This run uses the IHP SG13G2 PDK with a modified .lib file. The gates' delay, capacitance and power values were changed, so the results differ from those of the original IHP SG13G2. The other PDK files (.lef, .gds, wire RC) are unchanged.

`config.mk`:
```
export PLATFORM = ihp-sg13g2
export DESIGN_NAME = pc_sequencer
export DESIGN_NICKNAME = d
export VERILOG_FILES = /design/src/rtl/pc_sequencer.sv
export SDC_FILE = /design/constraint.sdc
export NUM_CORES = 1
export LEC_CHECK = 0
export BUFFER_PORTS_ARGS = -buffer_cell sg13g2_buf_2
export CAP_MARGIN = 20
export CORE_MARGIN = 20
export CORE_UTILIZATION = 53
export CTS_CLUSTER_SIZE = 8
export DETAILED_ROUTE_END_ITERATION = 10
export HOLD_SLACK_MARGIN = 0.12
export LIB_FILES = /design/modified/sg13g2_stdcell_typ_1p20V_25C.lib
export PLACE_DENSITY = 0.83
export SYNTH_ARGS = -nofsm -noshare
export SYNTH_HDL_FRONTEND = slang
export SYNTH_SLANG_ARGS = --single-unit
```
`constraint.sdc`:
```
create_clock -name clk -period 3.25 [get_ports clk]
set_clock_uncertainty 0.05 [all_clocks]
set_input_delay 0.325 -clock clk [delete_from_list [all_inputs] [get_ports clk]]
set_output_delay 0.325 -clock clk [all_outputs]
set_load 0.01 [all_outputs]
```
`src/rtl/pc_sequencer.sv`:
```
// pc_sequencer: fetch-PC sequencer for the 5-stage MIPS pipeline.
// Chooses each cycle between sequential fetch, a taken EX branch and an ID
// jump (J/JAL/JR), drives the IF/ID and ID/EX flush strobes, and traps
// misaligned JR targets to EXC_VECTOR.
// Optional build macro MIPS_DELAY_SLOT_EN: when defined, branch delay slots
// are honoured and the flush strobes are relaxed accordingly.

module pc_sequencer #(
    parameter logic [31:0] RESET_PC    = 32'h0000_0000,
    parameter logic [31:0] EXC_VECTOR  = 32'h0000_0080,
    parameter int unsigned BOOT_CYCLES = 1
) (
    input  logic        clk,
    input  logic        reset,
    input  logic        stall_i,
    input  logic        br_taken_ex,
    input  logic [31:0] br_pc4_ex,
    input  logic [31:0] br_off_sh_ex,
    input  logic        jmp_id,
    input  logic        jmp_reg_id,
    input  logic [25:0] jmp_index_id,
    input  logic [31:0] jr_target_id,
    input  logic [31:0] pc4_id,
    output logic [31:0] pc_o,
    output logic [31:0] pc_plus4_o,
    output logic        fetch_valid_o,
    output logic        flush_ifid_o,
    output logic        flush_idex_o,
    output logic        addr_err_o,
    output logic [31:0] epc_o
);

    typedef enum logic [1:0] {
        BOOT,
        RUN,
        TRAP
    } state_t;

    // With no boot delay requested, reset lands directly in RUN so the very
    // first cycle after reset releases is already fetching.
    localparam state_t     RESET_STATE = (BOOT_CYCLES == 0) ? RUN : BOOT;
    localparam logic [3:0] BOOT_LAST   = (BOOT_CYCLES == 0) ? 4'd0 : 4'(BOOT_CYCLES - 1);

    state_t      r_state;
    logic [31:0] r_pc;
    logic [31:0] r_epc;
    logic        r_addrErr;
    logic [3:0]  r_bootCnt;

    logic        w_running;
    logic        w_takeJump;
    logic        w_jrFault;
    logic [31:0] w_brTarget;
    logic [31:0] w_jTarget;
    logic        w_flushIfid;
    logic        w_flushIdex;

    assign w_running  = (r_state == RUN);
    assign w_brTarget = br_pc4_ex + br_off_sh_ex;
    assign w_jTarget  = jmp_reg_id ? jr_target_id : {pc4_id[31:28], jmp_index_id, 2'b00};
    assign w_takeJump = w_running && jmp_id && !stall_i && !br_taken_ex;
    assign w_jrFault  = w_takeJump && jmp_reg_id && (jr_target_id[1:0] != 2'b00);

    // Flush strobes follow the redirect chosen this cycle; only RUN can redirect.
    always_comb begin
        w_flushIfid = 1'b0;
        w_flushIdex = 1'b0;
        if (w_running) begin
`ifdef MIPS_DELAY_SLOT_EN
            w_flushIfid = br_taken_ex || w_jrFault;
            w_flushIdex = 1'b0;
`else
            w_flushIfid = br_taken_ex || w_takeJump;
            w_flushIdex = br_taken_ex;
`endif
        end
    end

    // Sequencer FSM: boot delay, next-PC selection by priority, one-cycle trap.
    always_ff @(posedge clk) begin
        if (reset) begin
            r_state   <= RESET_STATE;
            r_pc      <= RESET_PC;
            r_epc     <= 32'h0000_0000;
            r_addrErr <= 1'b0;
            r_bootCnt <= 4'd0;
        end else begin
            r_addrErr <= 1'b0;
            case (r_state)
                BOOT: begin
                    if (r_bootCnt == BOOT_LAST) begin
                        r_state <= RUN;
                    end else begin
                        r_bootCnt <= r_bootCnt + 4'd1;
                    end
                end
                RUN: begin
                    if (br_taken_ex) begin
                        r_pc <= w_brTarget;
                    end else if (w_takeJump) begin
                        if (w_jrFault) begin
                            r_pc      <= EXC_VECTOR;
                            r_epc     <= pc4_id - 32'd4;
                            r_addrErr <= 1'b1;
                            r_state   <= TRAP;
                        end else begin
                            r_pc <= w_jTarget;
                        end
                    end else if (!stall_i) begin
                        r_pc <= r_pc + 32'd4;
                    end
                end
                TRAP: begin
                    r_state <= RUN;
                end
                default: begin
                    r_state <= RESET_STATE;
                end
            endcase
        end
    end

    assign pc_o          = r_pc;
    assign pc_plus4_o    = r_pc + 32'd4;
    assign fetch_valid_o = w_running;
    assign flush_ifid_o  = w_flushIfid;
    assign flush_idex_o  = w_flushIdex;
    assign addr_err_o    = r_addrErr;
    assign epc_o         = r_epc;

endmodule

```
`ihp-sg13g2_excerpts/config.mk`:
```
# Some lines of ihp-sg13g2/config.mk
# A value set with ?= is a default, which the design's own settings replace.
export DONT_USE_CELLS += \
sg13g2_lgcp_1 \
sg13g2_sighold \
sg13g2_slgcp_1 \
sg13g2_dfrbp_2
export MIN_ROUTING_LAYER    ?= Metal2
export MAX_ROUTING_LAYER    ?= Metal5
```
`ihp-sg13g2_excerpts/tech.lef`:
```
# Some lines of ihp-sg13g2/lef/sg13g2_tech.lef
LAYER Metal1
  TYPE ROUTING ;
  DIRECTION HORIZONTAL ;
  PITCH 0.42 ;
  WIDTH 0.16 ;
END Metal1
LAYER Metal2
  TYPE ROUTING ;
  DIRECTION VERTICAL ;
  PITCH 0.48 ;
  WIDTH 0.20 ;
END Metal2
LAYER Metal3
  TYPE ROUTING ;
  DIRECTION HORIZONTAL ;
  PITCH 0.42 ;
  WIDTH 0.20 ;
END Metal3
LAYER Metal4
  TYPE ROUTING ;
  DIRECTION VERTICAL ;
  PITCH 0.48 ;
  WIDTH 0.20 ;
END Metal4
LAYER Metal5
  TYPE ROUTING ;
  DIRECTION HORIZONTAL ;
  PITCH 0.42 ;
  WIDTH 0.20 ;
END Metal5
# Some lines of ihp-sg13g2/lef/sg13g2_stdcell.lef
SITE CoreSite
  CLASS CORE ;
  SIZE 0.48 BY 3.78 ;
END CoreSite
```
`ihp-sg13g2_excerpts/setRC.tcl`:
```
# Some lines of ihp-sg13g2/setRC.tcl
# kohm/um and pF/um, for estimates until the routed wires are extracted.
set_layer_rc -layer Metal2 -resistance 2.53519E-03 -capacitance 1.69121E-04
set_layer_rc -layer Metal3 -resistance 1.54329E-03 -capacitance 1.82832E-04
set_layer_rc -layer Metal4 -resistance 6.31424E-04 -capacitance 1.66454E-04
set_layer_rc -layer Metal5 -resistance 6.84051E-04 -capacitance 8.57431E-05
set_wire_rc -signal -resistance 2.07259E-03 -capacitance 1.73072E-04
set_wire_rc -clock -resistance 2.48603E-03 -capacitance 1.44812E-04
```
`ihp-sg13g2_excerpts/modified/cells.lib`:
```
/* modified .lib (not the original values) */
/* An excerpt, not the whole library; the values are the modified ones that the flow read. Cells:
   for some kinds of gate, the type with the most total area after synthesis of the first run. Some
   cells of the worst setup path after synthesis of the first run are included. Delay tables are
   given for some arcs of that path, cut to the rows and columns near its slews and loads. Where
   several tables fit an arc's edges, the slowest sets its delay; tables that set no delay on this
   path are left out. The other tables are samples, cut to their first index points. Other cells,
   attributes and tables are omitted. */
/* /design/modified/sg13g2_stdcell_typ_1p20V_25C.lib (modified) */
library (sg13g2_stdcell_typ_1p20V_25C) {
  delay_model : table_lookup;
  capacitive_load_unit (1,pf);
  leakage_power_unit : "1pW";
  time_unit : "1ns";
  voltage_unit : "1V";
  nom_voltage : 1.2;
  power_lut_template (POWER_7x7ds1) {
    variable_1 : input_transition_time;
    variable_2 : total_output_net_capacitance;
  }
  lu_table_template (TIMING_DELAY_7x7ds1) {
    variable_1 : input_net_transition;
    variable_2 : total_output_net_capacitance;
  }
  power_lut_template (passive_POWER_7x1ds1) {
    variable_1 : input_transition_time;
  }
  cell (sg13g2_a21oi_1) {
    area : 9.072;
    cell_leakage_power : 82.4234;
    pin (Y) {
      direction : "output";
      function : "!((A1*A2)+B1)";
      max_capacitance : 0.3;
      timing () {
        related_pin : "A2";
        timing_sense : negative_unate;
        timing_type : combinational;
        cell_fall (TIMING_DELAY_7x7ds1) {
          index_1 ("0.0966, 0.174");
          index_2 ("0.001, 0.0234, 0.039");
          values ( \
            "0.0754262, 0.182606, 0.249729", \
            "0.0951141, 0.21624, 0.286064" \
          );
        }
      }
    }
    pin (A1) {
      direction : "input";
      capacitance : 0.00280295;
      rise_capacitance : 0.00277691;
      fall_capacitance : 0.00282899;
    }
    pin (A2) {
      direction : "input";
      capacitance : 0.00283603;
      rise_capacitance : 0.00287911;
      fall_capacitance : 0.00279294;
    }
    pin (B1) {
      direction : "input";
      capacitance : 0.00267681;
      rise_capacitance : 0.00274238;
      fall_capacitance : 0.00261124;
    }
  }
  cell (sg13g2_and2_1) {
    area : 9.072;
    cell_leakage_power : 167.884;
    pin (X) {
      direction : "output";
      function : "(A*B)";
      max_capacitance : 0.3;
      timing () {
        related_pin : "A";
        timing_sense : positive_unate;
        timing_type : combinational;
        cell_rise (TIMING_DELAY_7x7ds1) {
          index_1 ("0.0186, 0.0966, 0.174");
          index_2 ("0.001, 0.0234, 0.039");
          values ( \
            "0.0755791, 0.153993, 0.203815", \
            "0.112275, 0.191799, 0.241534", \
            "0.136357, 0.216822, 0.266815" \
          );
        }
      }
    }
    pin (A) {
      direction : "input";
      capacitance : 0.00221203;
      rise_capacitance : 0.0022136;
      fall_capacitance : 0.00221044;
    }
    pin (B) {
      direction : "input";
      capacitance : 0.00220642;
      rise_capacitance : 0.00225286;
      fall_capacitance : 0.00215998;
    }
  }
  cell (sg13g2_buf_1) {
    area : 7.2576;
    cell_leakage_power : 69.4997;
    pin (X) {
      direction : "output";
      function : "A";
      max_capacitance : 0.3;
    }
    pin (A) {
      direction : "input";
      capacitance : 0.00185598;
      rise_capacitance : 0.00188004;
      fall_capacitance : 0.00183192;
    }
  }
  cell (sg13g2_buf_16) {
    area : 45.36;
    pin (X) {
      direction : "output";
      function : "A";
      max_capacitance : 4.8;
      timing () {
        related_pin : "A";
        timing_sense : positive_unate;
        timing_type : combinational;
        cell_fall (TIMING_DELAY_7x7ds1) {
          index_1 ("0.0186, 0.0966, 0.174");
          index_2 ("0.001, 0.3744");
          values ( \
            "0.0681727, 0.139925", \
            "0.10817, 0.181319", \
            "0.134726, 0.210081" \
          );
        }
      }
    }
    pin (A) {
      direction : "input";
      capacitance : 0.0139809;
      rise_capacitance : 0.0142154;
      fall_capacitance : 0.0137465;
    }
  }
  cell (sg13g2_dfrbpq_1) {
    area : 48.9888;
    cell_leakage_power : 541.147;
    pin (Q) {
      direction : "output";
      function : "IQ";
      max_capacitance : 0.3;
      timing () {
        related_pin : "CLK";
        timing_sense : non_unate;
        timing_type : rising_edge;
        cell_rise (TIMING_DELAY_7x7ds1) {
          index_1 ("0.0186, 0.0966");
          index_2 ("0.001, 0.0234");
          values ( \
            "0.156312, 0.221556", \
            "0.193883, 0.259702" \
          );
        }
      }
    }
    pin (CLK) {
      direction : "input";
      capacitance : 0.00246502;
      rise_capacitance : 0.00264272;
      fall_capacitance : 0.00225769;
      internal_power () {
        rise_power (passive_POWER_7x1ds1) {
          index_1 ("0.0186, 0.0966");
          values ( \
            "0.0181168, 0.0174832" \
          );
        }
      }
    }
    pin (D) {
      direction : "input";
      capacitance : 0.00126346;
      rise_capacitance : 0.00125448;
      fall_capacitance : 0.00127245;
    }
    pin (RESET_B) {
      direction : "input";
      capacitance : 0.00452713;
      rise_capacitance : 0.00453597;
      fall_capacitance : 0.00451976;
    }
    ff (IQ,IQN) {
      clear : "RESET_B'";
      clocked_on : "CLK";
      next_state : "D";
    }
  }
  cell (sg13g2_inv_1) {
    area : 5.4432;
    cell_leakage_power : 56.0728;
    pin (Y) {
      direction : "output";
      function : "!(A)";
      max_capacitance : 0.3;
      timing () {
        related_pin : "A";
        timing_sense : negative_unate;
        timing_type : combinational;
        cell_rise (TIMING_DELAY_7x7ds1) {
          index_1 ("0.0186, 0.0966");
          index_2 ("0.001, 0.0234, 0.039");
          values ( \
            "0.0281736, 0.116309, 0.175548", \
            "0.0545718, 0.174509, 0.236109" \
          );
        }
      }
    }
    pin (A) {
      direction : "input";
      capacitance : 0.00226529;
      rise_capacitance : 0.00230617;
      fall_capacitance : 0.00222441;
    }
  }
  cell (sg13g2_mux2_1) {
    area : 18.144;
    cell_leakage_power : 150.267;
    pin (X) {
      direction : "output";
      function : "(!S*A0)+(S*A1)";
      max_capacitance : 0.3;
      timing () {
        related_pin : "A0";
        timing_sense : positive_unate;
        timing_type : combinational;
        cell_rise (TIMING_DELAY_7x7ds1) {
          index_1 ("0.0186, 0.0966");
          index_2 ("0.001, 0.0234");
          values ( \
            "0.0894269, 0.169364", \
            "0.129626, 0.209939" \
          );
        }
      }
    }
    pin (A0) {
      direction : "input";
      capacitance : 0.00208541;
      rise_capacitance : 0.00211726;
      fall_capacitance : 0.00205356;
    }
    pin (A1) {
      direction : "input";
      capacitance : 0.00216346;
      rise_capacitance : 0.00219518;
      fall_capacitance : 0.00213174;
    }
    pin (S) {
      direction : "input";
      capacitance : 0.00378773;
      rise_capacitance : 0.00382244;
      fall_capacitance : 0.00375302;
    }
  }
  cell (sg13g2_nand2_1) {
    area : 7.2576;
    cell_leakage_power : 76.3709;
    pin (Y) {
      direction : "output";
      function : "!(A*B)";
      max_capacitance : 0.3;
    }
    pin (A) {
      direction : "input";
      capacitance : 0.00274163;
      rise_capacitance : 0.00278126;
      fall_capacitance : 0.00270201;
    }
    pin (B) {
      direction : "input";
      capacitance : 0.00282921;
      rise_capacitance : 0.00294123;
      fall_capacitance : 0.00271719;
    }
  }
  cell (sg13g2_nand2_2) {
    area : 10.8864;
    pin (Y) {
      direction : "output";
      function : "!(A*B)";
      max_capacitance : 0.6;
      timing () {
        related_pin : "A";
        timing_sense : negative_unate;
        timing_type : combinational;
        cell_fall (TIMING_DELAY_7x7ds1) {
          index_1 ("0.174, 0.3294, 0.6408");
          index_2 ("0.001, 0.0468");
          values ( \
            "0.0586456, 0.199668", \
            "0.0740454, 0.254544", \
            "0.0963608, 0.336329" \
          );
        }
      }
    }
    pin (A) {
      direction : "input";
      capacitance : 0.00531204;
      rise_capacitance : 0.00540001;
      fall_capacitance : 0.00522408;
    }
    pin (B) {
      direction : "input";
      capacitance : 0.00542747;
      rise_capacitance : 0.00565469;
      fall_capacitance : 0.00520025;
    }
  }
  cell (sg13g2_nand2b_2) {
    area : 14.5152;
    pin (Y) {
      direction : "output";
      function : "!(!A_N*B)";
      max_capacitance : 0.6;
      timing () {
        related_pin : "B";
        timing_sense : negative_unate;
        timing_type : combinational;
        cell_fall (TIMING_DELAY_7x7ds1) {
          index_1 ("0.0966, 0.174");
          index_2 ("0.001, 0.0468");
          values ( \
            "0.0470919, 0.165265", \
            "0.0584361, 0.200067" \
          );
        }
      }
    }
    pin (A_N) {
      direction : "input";
      capacitance : 0.0020897;
      rise_capacitance : 0.00212049;
      fall_capacitance : 0.00205892;
    }
    pin (B) {
      direction : "input";
      capacitance : 0.00533488;
      rise_capacitance : 0.00542296;
      fall_capacitance : 0.00524679;
    }
  }
  cell (sg13g2_nor2_1) {
    area : 7.2576;
    cell_leakage_power : 62.1926;
    pin (Y) {
      direction : "output";
      function : "!(A+B)";
      max_capacitance : 0.3;
    }
    pin (A) {
      direction : "input";
      capacitance : 0.00264539;
      rise_capacitance : 0.0026206;
      fall_capacitance : 0.00267019;
    }
    pin (B) {
      direction : "input";
      capacitance : 0.00253958;
      rise_capacitance : 0.00260371;
      fall_capacitance : 0.00247545;
    }
  }
  cell (sg13g2_nor3_2) {
    area : 16.3296;
    pin (Y) {
      direction : "output";
      function : "!(A+B+C)";
      max_capacitance : 0.6;
      timing () {
        related_pin : "C";
        timing_sense : negative_unate;
        timing_type : combinational;
        cell_rise (TIMING_DELAY_7x7ds1) {
          index_1 ("0.0186, 0.0966");
          index_2 ("0.001, 0.0468");
          values ( \
            "0.0486128, 0.266202", \
            "0.0730038, 0.296981" \
          );
        }
      }
    }
    pin (A) {
      direction : "input";
      capacitance : 0.00501093;
      rise_capacitance : 0.0049537;
      fall_capacitance : 0.00506816;
    }
    pin (B) {
      direction : "input";
      capacitance : 0.00500407;
      rise_capacitance : 0.00500263;
      fall_capacitance : 0.00500549;
    }
    pin (C) {
      direction : "input";
      capacitance : 0.00484751;
      rise_capacitance : 0.00499654;
      fall_capacitance : 0.00469847;
    }
  }
  cell (sg13g2_o21ai_1) {
    area : 9.072;
    cell_leakage_power : 153.234;
    pin (Y) {
      direction : "output";
      function : "!((A1+A2)*B1)";
      max_capacitance : 0.3;
      timing () {
        related_pin : "A1";
        timing_sense : negative_unate;
        timing_type : combinational;
        cell_rise (TIMING_DELAY_7x7ds1) {
          index_1 ("0.0186, 0.0966");
          index_2 ("0.001, 0.0234, 0.039");
          values ( \
            "0.0875624, 0.292951, 0.433589", \
            "0.124906, 0.335402, 0.47641" \
          );
        }
      }
      internal_power () {
        related_pin : "B1";
        rise_power (POWER_7x7ds1) {
          index_1 ("0.0186, 0.0966, 0.174");
          index_2 ("0.001, 0.0234");
          values ( \
            "0.0022785, 0.00296946", \
            "0.00207216, 0.00265191", \
            "0.00227165, 0.00245729" \
          );
        }
      }
    }
    pin (A1) {
      direction : "input";
      capacitance : 0.0023938;
      rise_capacitance : 0.00245957;
      fall_capacitance : 0.00232803;
    }
    pin (A2) {
      direction : "input";
      capacitance : 0.00237183;
      rise_capacitance : 0.00250455;
      fall_capacitance : 0.0022391;
    }
    pin (B1) {
      direction : "input";
      capacitance : 0.00227884;
      rise_capacitance : 0.00234273;
      fall_capacitance : 0.00221494;
    }
  }
  cell (sg13g2_or3_1) {
    area : 12.7008;
    cell_leakage_power : 71.9346;
    pin (X) {
      direction : "output";
      function : "(A+B+C)";
      max_capacitance : 0.3;
      timing () {
        related_pin : "C";
        timing_sense : positive_unate;
        timing_type : combinational;
        cell_fall (TIMING_DELAY_7x7ds1) {
          index_1 ("0.0186, 0.0966");
          index_2 ("0.001, 0.0234, 0.039");
          values ( \
            "0.192614, 0.320386, 0.386063", \
            "0.241632, 0.370516, 0.435676" \
          );
        }
      }
    }
    pin (A) {
      direction : "input";
      capacitance : 0.00267206;
      rise_capacitance : 0.00268295;
      fall_capacitance : 0.00266117;
    }
    pin (B) {
      direction : "input";
      capacitance : 0.00260346;
      rise_capacitance : 0.00264131;
      fall_capacitance : 0.00256561;
    }
    pin (C) {
      direction : "input";
      capacitance : 0.00247517;
      rise_capacitance : 0.00257437;
      fall_capacitance : 0.00237598;
    }
  }
  cell (sg13g2_tiehi) {
    area : 7.2576;
    cell_leakage_power : 66.776;
    pin (L_HI) {
      direction : "output";
      function : "1";
    }
  }
  cell (sg13g2_xnor2_1) {
    area : 14.5152;
    cell_leakage_power : 116.86;
    pin (Y) {
      direction : "output";
      function : "!(A^B)";
      max_capacitance : 0.3;
      timing () {
        related_pin : "B";
        timing_sense : positive_unate;
        timing_type : combinational;
        when : "A";
        cell_rise (TIMING_DELAY_7x7ds1) {
          index_1 ("0.0186, 0.0966, 0.174");
          index_2 ("0.001, 0.0234");
          values ( \
            "0.107554, 0.213136", \
            "0.158523, 0.266486", \
            "0.192253, 0.301628" \
          );
        }
      }
      internal_power () {
        related_pin : "B";
        rise_power (POWER_7x7ds1) {
          index_1 ("0.0186, 0.0966");
          index_2 ("0.001, 0.0234, 0.039");
          values ( \
            "0.00771602, 0.00768395, 0.0075089", \
            "0.00738895, 0.00754187, 0.00750471" \
          );
        }
      }
    }
    pin (A) {
      direction : "input";
      capacitance : 0.00567801;
      rise_capacitance : 0.00571153;
      fall_capacitance : 0.00564449;
    }
    pin (B) {
      direction : "input";
      capacitance : 0.00513919;
      rise_capacitance : 0.00516071;
      fall_capacitance : 0.00511768;
    }
  }
}
```
Results with the modified .lib:
Word level (Yosys, flattened, before mapping)

Cells that the tools add are included.

Bits in registers: 71
Bits in latches: 0
Memory bits (writable): 0
ROM bits: 0
Bits of input ports: 160
Output and inout port bits: 100
Word-level logic and storage cells: 49
Memories kept: 0

Add/subtract/negate cells: 4
$mul: 0
Divide/modulo/power cells: 0
Order comparisons: 0
Equality and inequality tests: 7
Shift-type cells: 0
Mux-type cells: 13
Bitwise gates (word level): 4
Reductions and logical operators: 16

Operators with widths:

| operator                                                                | count |
|---|---|
| 32-bit two-way mux                                                      | 5 |
| 32-bit by 3-bit adder with 32-bit output, second input constant         | 1 |
| 32-bit adder                                                            | 1 |
| 32-bit by 3-bit subtractor with 32-bit output, second input constant    | 1 |
| 2-bit two-way mux                                                       | 4 |
| 4-bit AND reduction                                                     | 2 |
| 2-bit case mux with 3 select lines                                      | 1 |
| 1-bit logical AND                                                       | 5 |
| 4-bit by 1-bit adder with 4-bit output, second input constant           | 1 |
| 4-bit zero test                                                         | 1 |
| 2-bit by 1-bit inequality test with 1-bit output, second input constant | 2 |
| 2-bit inequality test, second input constant                            | 2 |
| 1-bit inverter                                                          | 4 |
| 2-bit AND reduction                                                     | 2 |
| 4-bit OR reduction                                                      | 1 |
| 1-bit two-way mux                                                       | 3 |
| 3-bit by 1-bit inequality test with 1-bit output, second input constant | 1 |
| 2-bit by 1-bit == test with 1-bit output, second input constant         | 1 |
| 2-bit == test, second input constant                                    | 1 |
| 1-bit zero test                                                         | 2 |
| 2-bit zero test                                                         | 1 |
| 2-bit nonzero test                                                      | 1 |
| 1-bit logical OR                                                        | 1 |

Longest topological paths before layout

Gate-level depths: netlist of the first run.

Depth after elaboration: 10
Depth in mapped cells: 18
Depth with buffers taken out: 13

Worst setup path before layout of the first run

Ideal clock, no wire load.

Path type: input to register
Start: input port pc4_id[2]
End: register r_epc[31] (netlist: epc_o[31])
Setup time: 129 ps
Arrival: 2,716 ps
Slack: 355 ps
Cell stages on the path: 18
Cell sequence: buf_16 > or4_1 > buf_4 > nor4_2 > nand4_1 > buf_4 > nor4_2 > nand4_1 > buf_4 > nor4_2 > nand2b_2 > nor4_2 > nand2_2 > or3_1 > buf_4 > nor3_2 > xnor2_1 > a21oi_1

Word-level cells in the longest chain between the ends: 1

RTL lines:

| item                                          | line | RTL |
|---|---|---|
| from (decl)                                   | 23   | `input logic [31:0] pc4_id,` |
| 32-bit by 3-bit subtractor with 32-bit output | 103  | `r_epc <= pc4_id - 32'd4;` |
| to (signal assigned)                          | 103  |  |
| to (decl)                                     | 46   | `logic [31:0] r_epc;` |

Every way passes these cells.
A chain may end at the register's enable or synchronous reset.

Worst setup path in the final report of the first run

Start: register r_pc[2] (netlist: pc_o[2])
End: output port pc_plus4_o[31]

Word-level cells in the longest chain between the ends: 1

RTL lines:

| item                                     | line | RTL |
|---|---|---|
| from (decl)                              | 45   | `logic [31:0] r_pc;` |
| from (signal assigned)                   | 99   | `r_pc <= w_brTarget;` |
| from (signal assigned)                   | 107  | `r_pc <= w_jTarget;` |
| from (signal assigned)                   | 110  | `r_pc <= r_pc + 32'd4;` |
| 32-bit by 3-bit adder with 32-bit output | 124  | `assign pc_plus4_o = r_pc + 32'd4;` |
| to (decl)                                | 25   | `output logic [31:0] pc_plus4_o,` |

Every way passes these cells.

Use of the excerpt's cells after synthesis of the first run

Instances and area:

| library cell     | count | total area (µm²) |
|---|---|---|
| dfrbpq_1         | 71    | 3,478.2 |
| xnor2_1          | 72    | 1,045.1 |
| o21ai_1          | 90    | 816.5 |
| a21oi_1          | 79    | 716.7 |
| nor2_1           | 87    | 631.4 |
| buf_1            | 78    | 566.1 |
| mux2_1           | 29    | 526.2 |
| nand2_1          | 54    | 391.9 |
| inv_1            | 41    | 223.2 |
| and2_1           | 16    | 145.2 |
| or3_1            | 6     | 76.2 |
| buf_16           | 1     | 45.4 |
| nor3_2           | 1     | 16.3 |
| nand2b_2         | 1     | 14.5 |
| nand2_2          | 1     | 10.9 |
| tiehi            | 1     | 7.3 |
| other types (18) | 227   | 2,708.3 |
| total            | 855   | 11,419.3 |

Cell delays on the worst setup path before layout of the first run

Ideal clock, no wire load.

Path type: input to register
Input arrival: 0.3250 ns

Arc by arc:

| library cell | timing arc | edge in and out | input transition (ns) | output load (pF) | arc delay (ns) |
|---|---|---|---|---|---|
| buf_16       | A->X       | fall->fall      | 0.0000                | 0.0152           | 0.0614 |
| or4_1        | B->X       | fall->fall      | 0.0197                | 0.0029           | 0.3234 |
| buf_4        | A->X       | fall->fall      | 0.0714                | 0.0144           | 0.1050 |
| nor4_2       | D->Y       | fall->rise      | 0.0302                | 0.0111           | 0.1333 |
| nand4_1      | D->Y       | rise->fall      | 0.1612                | 0.0029           | 0.1352 |
| buf_4        | A->X       | fall->fall      | 0.0760                | 0.0172           | 0.1095 |
| nor4_2       | D->Y       | fall->rise      | 0.0324                | 0.0111           | 0.1340 |
| nand4_1      | D->Y       | rise->fall      | 0.1614                | 0.0029           | 0.1353 |
| buf_4        | A->X       | fall->fall      | 0.0760                | 0.0172           | 0.1095 |
| nor4_2       | D->Y       | fall->rise      | 0.0324                | 0.0106           | 0.1310 |
| nand2b_2     | B->Y       | rise->fall      | 0.1573                | 0.0144           | 0.0961 |
| nor4_2       | D->Y       | fall->rise      | 0.0747                | 0.0129           | 0.1595 |
| nand2_2      | A->Y       | rise->fall      | 0.1806                | 0.0125           | 0.0951 |
| or3_1        | C->X       | fall->fall      | 0.0726                | 0.0029           | 0.2375 |
| buf_4        | A->X       | fall->fall      | 0.0588                | 0.0148           | 0.0987 |
| nor3_2       | C->Y       | fall->rise      | 0.0300                | 0.0078           | 0.0845 |
| xnor2_1      | B->Y       | rise->rise      | 0.0903                | 0.0029           | 0.1634 |
| a21oi_1      | A2->Y      | rise->fall      | 0.1038                | 0.0013           | 0.0786 |

Arrival: 2.7158 ns
Required time: 3.0711 ns
Slack: 0.3553 ns

Results with the modified .lib:
==> results of run 1 <==
## kinds of logic (layout without fill, tap and decap cells)
| group | after synthesis | after routing | synth area share |
|---|---|---|---|
| simple gates | 284 | 284 | 0.2196 |
| compound gates | 235 | 235 | 0.2113 |
| buf+inv | 127 | 378 | 0.08056 |
| xor+xnor | 108 | 108 | 0.1373 |
| flops | 71 | 71 | 0.3046 |
| mux | 29 | 29 | 0.04608 |
| other cells | 1 | 71 | 0.0006356 |
## worst max-delay path, cell delays in order (launching register included)
cell and delay [ns]:
dfrbpq_1 0.26, and4_1 0.27, nand4_1 0.22, nor4_2 0.26, and4_1 0.28, nand4_1 0.19
nor2_1 0.15, and2_1 0.21, nand3_1 0.19, xnor2_1 0.22, buf_2 0.13
## metal layers
| metal | vias up | global-route usage |
|---|---|---|
| Metal5 | - | 0 |
| Metal4 | 4 | 0 |
| Metal3 | 166 | 0.1849 |
| Metal2 | 3074 | 0.2927 |
| Metal1 | 3565 | - |
## final timing paths
path	to	slack, ns	depth (start not counted)	from
hold / removal	epc_o[1]$_SDFFE_PP0P_	0.16	3	pc4_id[1]
setup reg to reg	pc_o[31]$_SDFFE_PP0P_	0.58	13	pc_o[2]$_SDFFE_PP0P_
setup / recovery	pc_plus4_o[31]	0.21	10	pc_o[2]$_SDFFE_PP0P_
hold reg to reg	epc_o[1]$_SDFFE_PP0P_	0.25	2	epc_o[1]$_SDFFE_PP0P_
## flip-flops by register name (all words and copies together), names as in the netlist
register,cells
epc_o,32
pc_o,32
r_bootCnt,4
r_state,2
addr_err_o,1
## where the power goes
group | internal, W | total, W | switching, W
Sequential | 0.00204 | 0.00208 | 0.0000356
Clock | 0.000924 | 0.00120 | 0.000277
Combinational | 0.000293 | 0.000583 | 0.000290
## cell usage in the layout (no fill, tap or decap), types with 38 or more instances in the layout
cell type | netlist | routed
buf_2 | 3 | 259
o21ai_1 | 90 | 90
nor2_1 | 87 | 87
a21oi_1 | 79 | 79
xnor2_1 | 72 | 72
dfrbpq_1 | 71 | 71
tiehi | 1 | 71
nand2_1 | 54 | 54
buf_1 | 78 | 52
inv_1 | 41 | 50
a221oi_1 | 38 | 38
## cell type report
type	count	share of cell area
multi-input combinational	656	0.4757
sequential	71	0.2355
timing repair buffer	311	0.1847
clock buffer	17	0.05074
tie	71	0.03489
inverter	41	0.01511
clock inverter	9	0.003317
## per-stage QoR
stage / util / hold slack [ns]
after floorplan: - / 0.2512
after global placement: 0.6638 / 0.2347
after detailed placement: 0.6638 / 0.2461
after CTS: 0.7017 / 0.1480
after global routing: 0.7022 / 0.1423
final: 0.7022 / 0.1632
==> out/metrics.cfg, run 1 <==
[place]
dp_cells=1150
dpl_worst_slack_ns=0.1860
gp_congestion=0.5930
io_buffers=259
dpl_cell_area_um2=13960
dp_hpwl_mm=26.12

[drt]
ant_nets=0
vias=6809
routed_via_density=5.790
drt-initial-drc-count=356
metal4_length_um=899
wl_mm=31.00
drc_errors=0
avgRoutedWirePerCell_um=26.36
top_layer=Metal5
metal2Wirelength_mm=16.29
routed-wl-metal3_mm=13.77
dr.pass1.iters=4

[cts]
path_clk_slew_ns=0.03
cts_tree=built
hold_buffers=0
cts_max_level=4
cts_buffer_depth=2
cts_made_buffers=17
ctsResizeCount=0
clock-root-buffer=buf_8
clk_latency_ns=0.29
post_cts.repair.setup_buffers=0
cts_num_sinks=71

[synthesis]
post_synth.cell_area_avg_um2=13.36
synth_cell_type_count=34
yosys.area.top_type=dfrbpq_1
synth_area_leaders=dfrbpq_1 30%, xnor2_1 9.2%, o21ai_1 7.2%, a21oi_1 6.3%, nor2_1 5.5%
synth.most_common_cell=o21ai_1
post-synth-top-area-fraction=0.3046
ys.warnings.count=1
synth_area_um2=11420
synth-seq-cells=71
ys_seq_area_frac=0.3046
synthCells=855
synthFlopType=dfrbpq_1
synthTopCellsByCount=90 x o21ai_1, 87 x nor2_1, 79 x a21oi_1

[global_routing]
grt_pass1_wl_mm=45.86
grt_pass1_vias=6748
grt_max_degree=17
grt_overflow_total=0
grt_antenna_before_repair=0
grtUsageTotal=0.1165

[sta]
slew_headroom=0.7513
rsz0062_at_grt=false
layout_setup_ws_ns=0.2130
drv_fanout=1
hold_viol=0
fin_tns_setup_ns=0
setup_viol=0
fmax_mhz=329.3
timing.final.crit_period_ns=3.037
period_share=0.9345
tightest_slew_ns=0.6235
slew_viol_final=0

[floorplanning]
num_rows=38
start_util=0.5431
boundaryPins=260
fp.dieH_um=186.8
coreArea_um2=21030
die_w_um=186.8
nWellTaps=0
die_area_um2=34890

[cells_and_area]
instances_no_fill=1176
drive_gt1_frac=0.2415
nets=1329
seq_area_um2=3478
syn_to_final_growth_pct=29.31
final_cell_area_um2=14770
fillers=1070
diodes=0
multiInputGateArea_um2=7025

[run_status]
violations=max-fanout violations
outcome=finished, violations left

[job]
max_cap_violations=0

[pwr]
total_power_w=0.003860
p_leak_nw=475.7
vdd_ir_drop_max_uv=3943
power_density_nw_per_um2=261.4

[min_path]
min_path_type=in -> reg

[critical_path]
critPathArrivalTime_ns=2.66
critical_path_required_ns=2.87
endpoint_kind=output pin
crit_type=reg -> out
critical_path.max_fanout=7
crit_path_start_kind=flip-flop

Note: power is estimated with default switching activity, not from simulation.
==> inputs of run 2 (changes only) <==
--- a/config.mk
+++ b/config.mk
@@ -9,10 +9,10 @@
 export CAP_MARGIN = 20
 export CORE_MARGIN = 20
-export CORE_UTILIZATION = 53
+export CORE_UTILIZATION = 44
 export CTS_CLUSTER_SIZE = 8
 export DETAILED_ROUTE_END_ITERATION = 10
 export HOLD_SLACK_MARGIN = 0.12
 export LIB_FILES = /design/modified/sg13g2_stdcell_typ_1p20V_25C.lib
-export PLACE_DENSITY = 0.83
+export PLACE_DENSITY = 0.71
 export SYNTH_ARGS = -nofsm -noshare
 export SYNTH_HDL_FRONTEND = slang
==> constraint.sdc (replaced) <==
create_clock -name clk -period 3.25 [get_ports clk]
set_clock_uncertainty 0.05 [all_clocks]
set_input_delay 0.1625 -clock clk [delete_from_list [all_inputs] [get_ports clk]]
set_output_delay 0.1625 -clock clk [all_outputs]
set_load 0.01 [all_outputs]
Results with the modified .lib:
==> run 2 against run 1 <==
The run still ends with max-fanout violations unresolved. Total power is 0.63% higher. Worst setup slack worse by 0.015 ns. Utilization is 9.6 points lower. Design area is 2.3% higher. Non-clock buffer count is 22 higher. Worst hold slack worse by 0.028 ns. Count of clock-buffer cells in the layout stayed put. Critical endpoint is now epc_o[31]$_SDFFE_PP0P_. Largest cell class unchanged.
==> out/metrics.cfg, run 2 (synthesis results as in run 1) <==
[critical_path]
cpMostUsedCell=nor4_2
cp-startpoint=pc4_id[4]
critical_path.cell_chain=dlygate4sd3_1, buf_2, or4_1, nor4_2, nand4_1, nor4_2, nand4_1, nor4_2, nand2b_2, nor4_2, nand2_2, or3_1, nor3_2, xnor2_1, a21oi_1
critical_path.max_fanout=4  ; -3
slowest_stage=dlygate4sd3_1
crit_path_start_kind=input port
crit_type=in -> reg
rr_startpoint=pc_o[3]$_SDFFE_PP0P_
rrSetupSlack_ns=0.48  ; -0.10 ns
slowest_delay_ns=0.40  ; +0.12 ns
critical_path_required_ns=3.37  ; +0.50 ns
rr_worst_depth=13  ; unchanged
critPathArrivalTime_ns=3.17  ; +0.51 ns
endpoint_kind=flip-flop
rr_endpoint=pc_o[31]$_SDFFE_PP0P_

[min_path]
hold-path-endpoint=epc_o[13]$_SDFFE_PP0P_
holdPathStages=4  ; +1
min_path_type=in -> reg
hold_path_startpoint=pc4_id[13]

[sta]
drv_fanout=1  ; unchanged
setup_viol=0  ; unchanged
layout_setup_ws_ns=0.1981  ; -0.01489 ns
hold_viol=0  ; unchanged
tightest_slew_ns=0.4946  ; -0.1289 ns
rsz0062_at_grt=true
fin_tns_setup_ns=0  ; unchanged
fmax_mhz=327.7  ; -0.49%
period_share=0.9390  ; +0.004582
slew_viol_final=0  ; unchanged
timing.final.crit_period_ns=3.052  ; +0.01489 ns
whs_ns=0.1353  ; -0.02794 ns
slew_headroom=0.8027  ; +0.05139

[global_routing]
grt_pass1_wl_mm=48.08  ; +4.9%
grt_max_degree=17  ; unchanged
grt_antenna_before_repair=0  ; unchanged
grtUsageTotal=0.1053  ; -0.01111
grt_pass1_vias=6977  ; +3.4%
grt_overflow_total=0  ; unchanged

[pwr]
internal_power_w=0.003272  ; +0.46%
pwr-share-clk=0.309  ; -0.002
p_comb_frac=0.156  ; +0.005
p_leak_nw=723.3  ; +52%
vdd_ir_drop_max_uv=6990  ; +77%
pwr-share-seq=0.535  ; -0.003
switching_power_w=0.0006115  ; +1.5%
sw_frac_of_total=0.1574  ; +0.001307
power_density_nw_per_um2=257.2  ; -1.6%

[cells_and_area]
drive_gt1_frac=0.2379  ; -0.003600
syn_to_final_growth_pct=32.24
fillers=1401  ; +31%
mostFrequentLayoutCells=260 x buf_2, 90 x o21ai_1, 87 x nor2_1
nets=1351  ; +1.7%
multiInputGateArea_um2=7025  ; unchanged
seq_area_um2=3478  ; unchanged
instances_no_fill=1198  ; +1.9%
diodes=0  ; unchanged
mostFrequentLayoutCell=buf_2
final_cell_area_um2=15100  ; +2.3%

[floorplanning]
num_rows=41  ; +7.9%
start_util=0.4582  ; -0.08481
nWellTaps=0  ; unchanged
coreArea_um2=24920  ; +19%
boundaryPins=260  ; unchanged
fp.dieH_um=201.1  ; +7.7%
die_w_um=201.1  ; +7.7%
die_area_um2=40440  ; +16%

[cts]
cts_tree=built
cts_buffer_depth=2  ; unchanged
clk_latency_ns=0.29  ; about the same
clock-root-buffer=buf_8
cts_made_buffers=17  ; unchanged
cts_num_sinks=71  ; unchanged
path_clk_slew_ns=0.03  ; about the same
cts_max_level=4  ; unchanged

[drt]
top_layer=Metal5
routed_via_density=5.783  ; -0.12%
drt-initial-drc-count=328  ; -7.9%
metal2Wirelength_mm=16.80  ; +3.2%
dr.pass1.iters=4  ; unchanged
metal4_length_mm=1.033  ; +15%
drc_errors=0  ; unchanged
ant_nets=0  ; unchanged
wl_mm=32.56  ; +5.0%
routed-wl-metal3_mm=14.68  ; +6.7%
vias=6928  ; +1.7%
avgRoutedWirePerCell_um=27.18  ; +3.1%

[place]
dpl_worst_slack_ns=0.2228  ; +0.03680 ns
dpl_cell_area_um2=13970  ; about the same
io_buffers=259  ; unchanged
dp_cells=1151  ; +0.087%
gp_congestion=0.5804  ; -2.1%
dp_hpwl_mm=27.40  ; +4.9%

[job]
max_cap_violations=0  ; unchanged

[run_status]
violations=max-fanout violations
outcome=finished, violations left

run 2: per-stage QoR:
step           utilization  total power [W]
2_1_floorplan            -         0.002425
3_3_place_gp        0.5605         0.002671
3_5_place_dp        0.5605         0.002676
4_1_cts             0.6050         0.003894
5_1_grt             0.6060         0.003999
6_report            0.6060         0.003884
run 2: repair_timing:
action,CTS,global route
resized for setup,0,1
endpoints found under the hold margin,18,0
setup endpoints to repair,0,4
hold buffers,19,0
setup buffers,0,2
run 2: area by class of cell:
type / count / area share
Inverter: 41 / 0.01478
Clock inverter: 9 / 0.003244
Sequential cell: 71 / 0.2303
Timing Repair Buffer: 333 / 0.2027
Clock buffer: 17 / 0.04962
Multi-Input combinational cell: 656 / 0.4652
Tie cell: 71 / 0.03412
run 2: worst max-delay path, delay by kind of cell:
kind / cells / cell delay, ns
simple gates: 11 / 2.24
buf+inv: 2 / 0.50
xor+xnor: 1 / 0.18
compound gates: 1 / 0.09
run 2: metal layers:
| metal | GRT usage | vias up |
|---|---|---|
| Metal5 | 0 | - |
| Metal4 | 0.002984 | 2 |
| Metal3 | 0.1694 | 175 |
| Metal2 | 0.2588 | 3136 |
| Metal1 | - | 3615 |
run 2: power groups by stage:
stage                     Clock [W]  Sequential, W  Combinational (W)
after floorplan                   0        0.00209           0.000338
after global placement            0        0.00209           0.000580
after detailed placement          0        0.00209           0.000583
after CTS                   0.00122        0.00208           0.000603
after global routing        0.00126        0.00208           0.000662
final                       0.00120        0.00208           0.000606
run 2: worst max path at each step:
stage                        endpoint  slack, ns  depth (start not counted)
6_report       epc_o[31]$_SDFFE_PP0P_       0.20                         15
2_1_floorplan  epc_o[31]$_SDFFE_PP0P_       0.52                         18
4_1_cts                pc_plus4_o[31]       0.15                         10
3_5_place_dp    pc_o[31]$_SDFFE_PP0P_       0.22                         14
3_3_place_gp    pc_o[31]$_SDFFE_PP0P_       0.29                         14
5_1_grt        epc_o[31]$_SDFFE_PP0P_      -0.03                         15
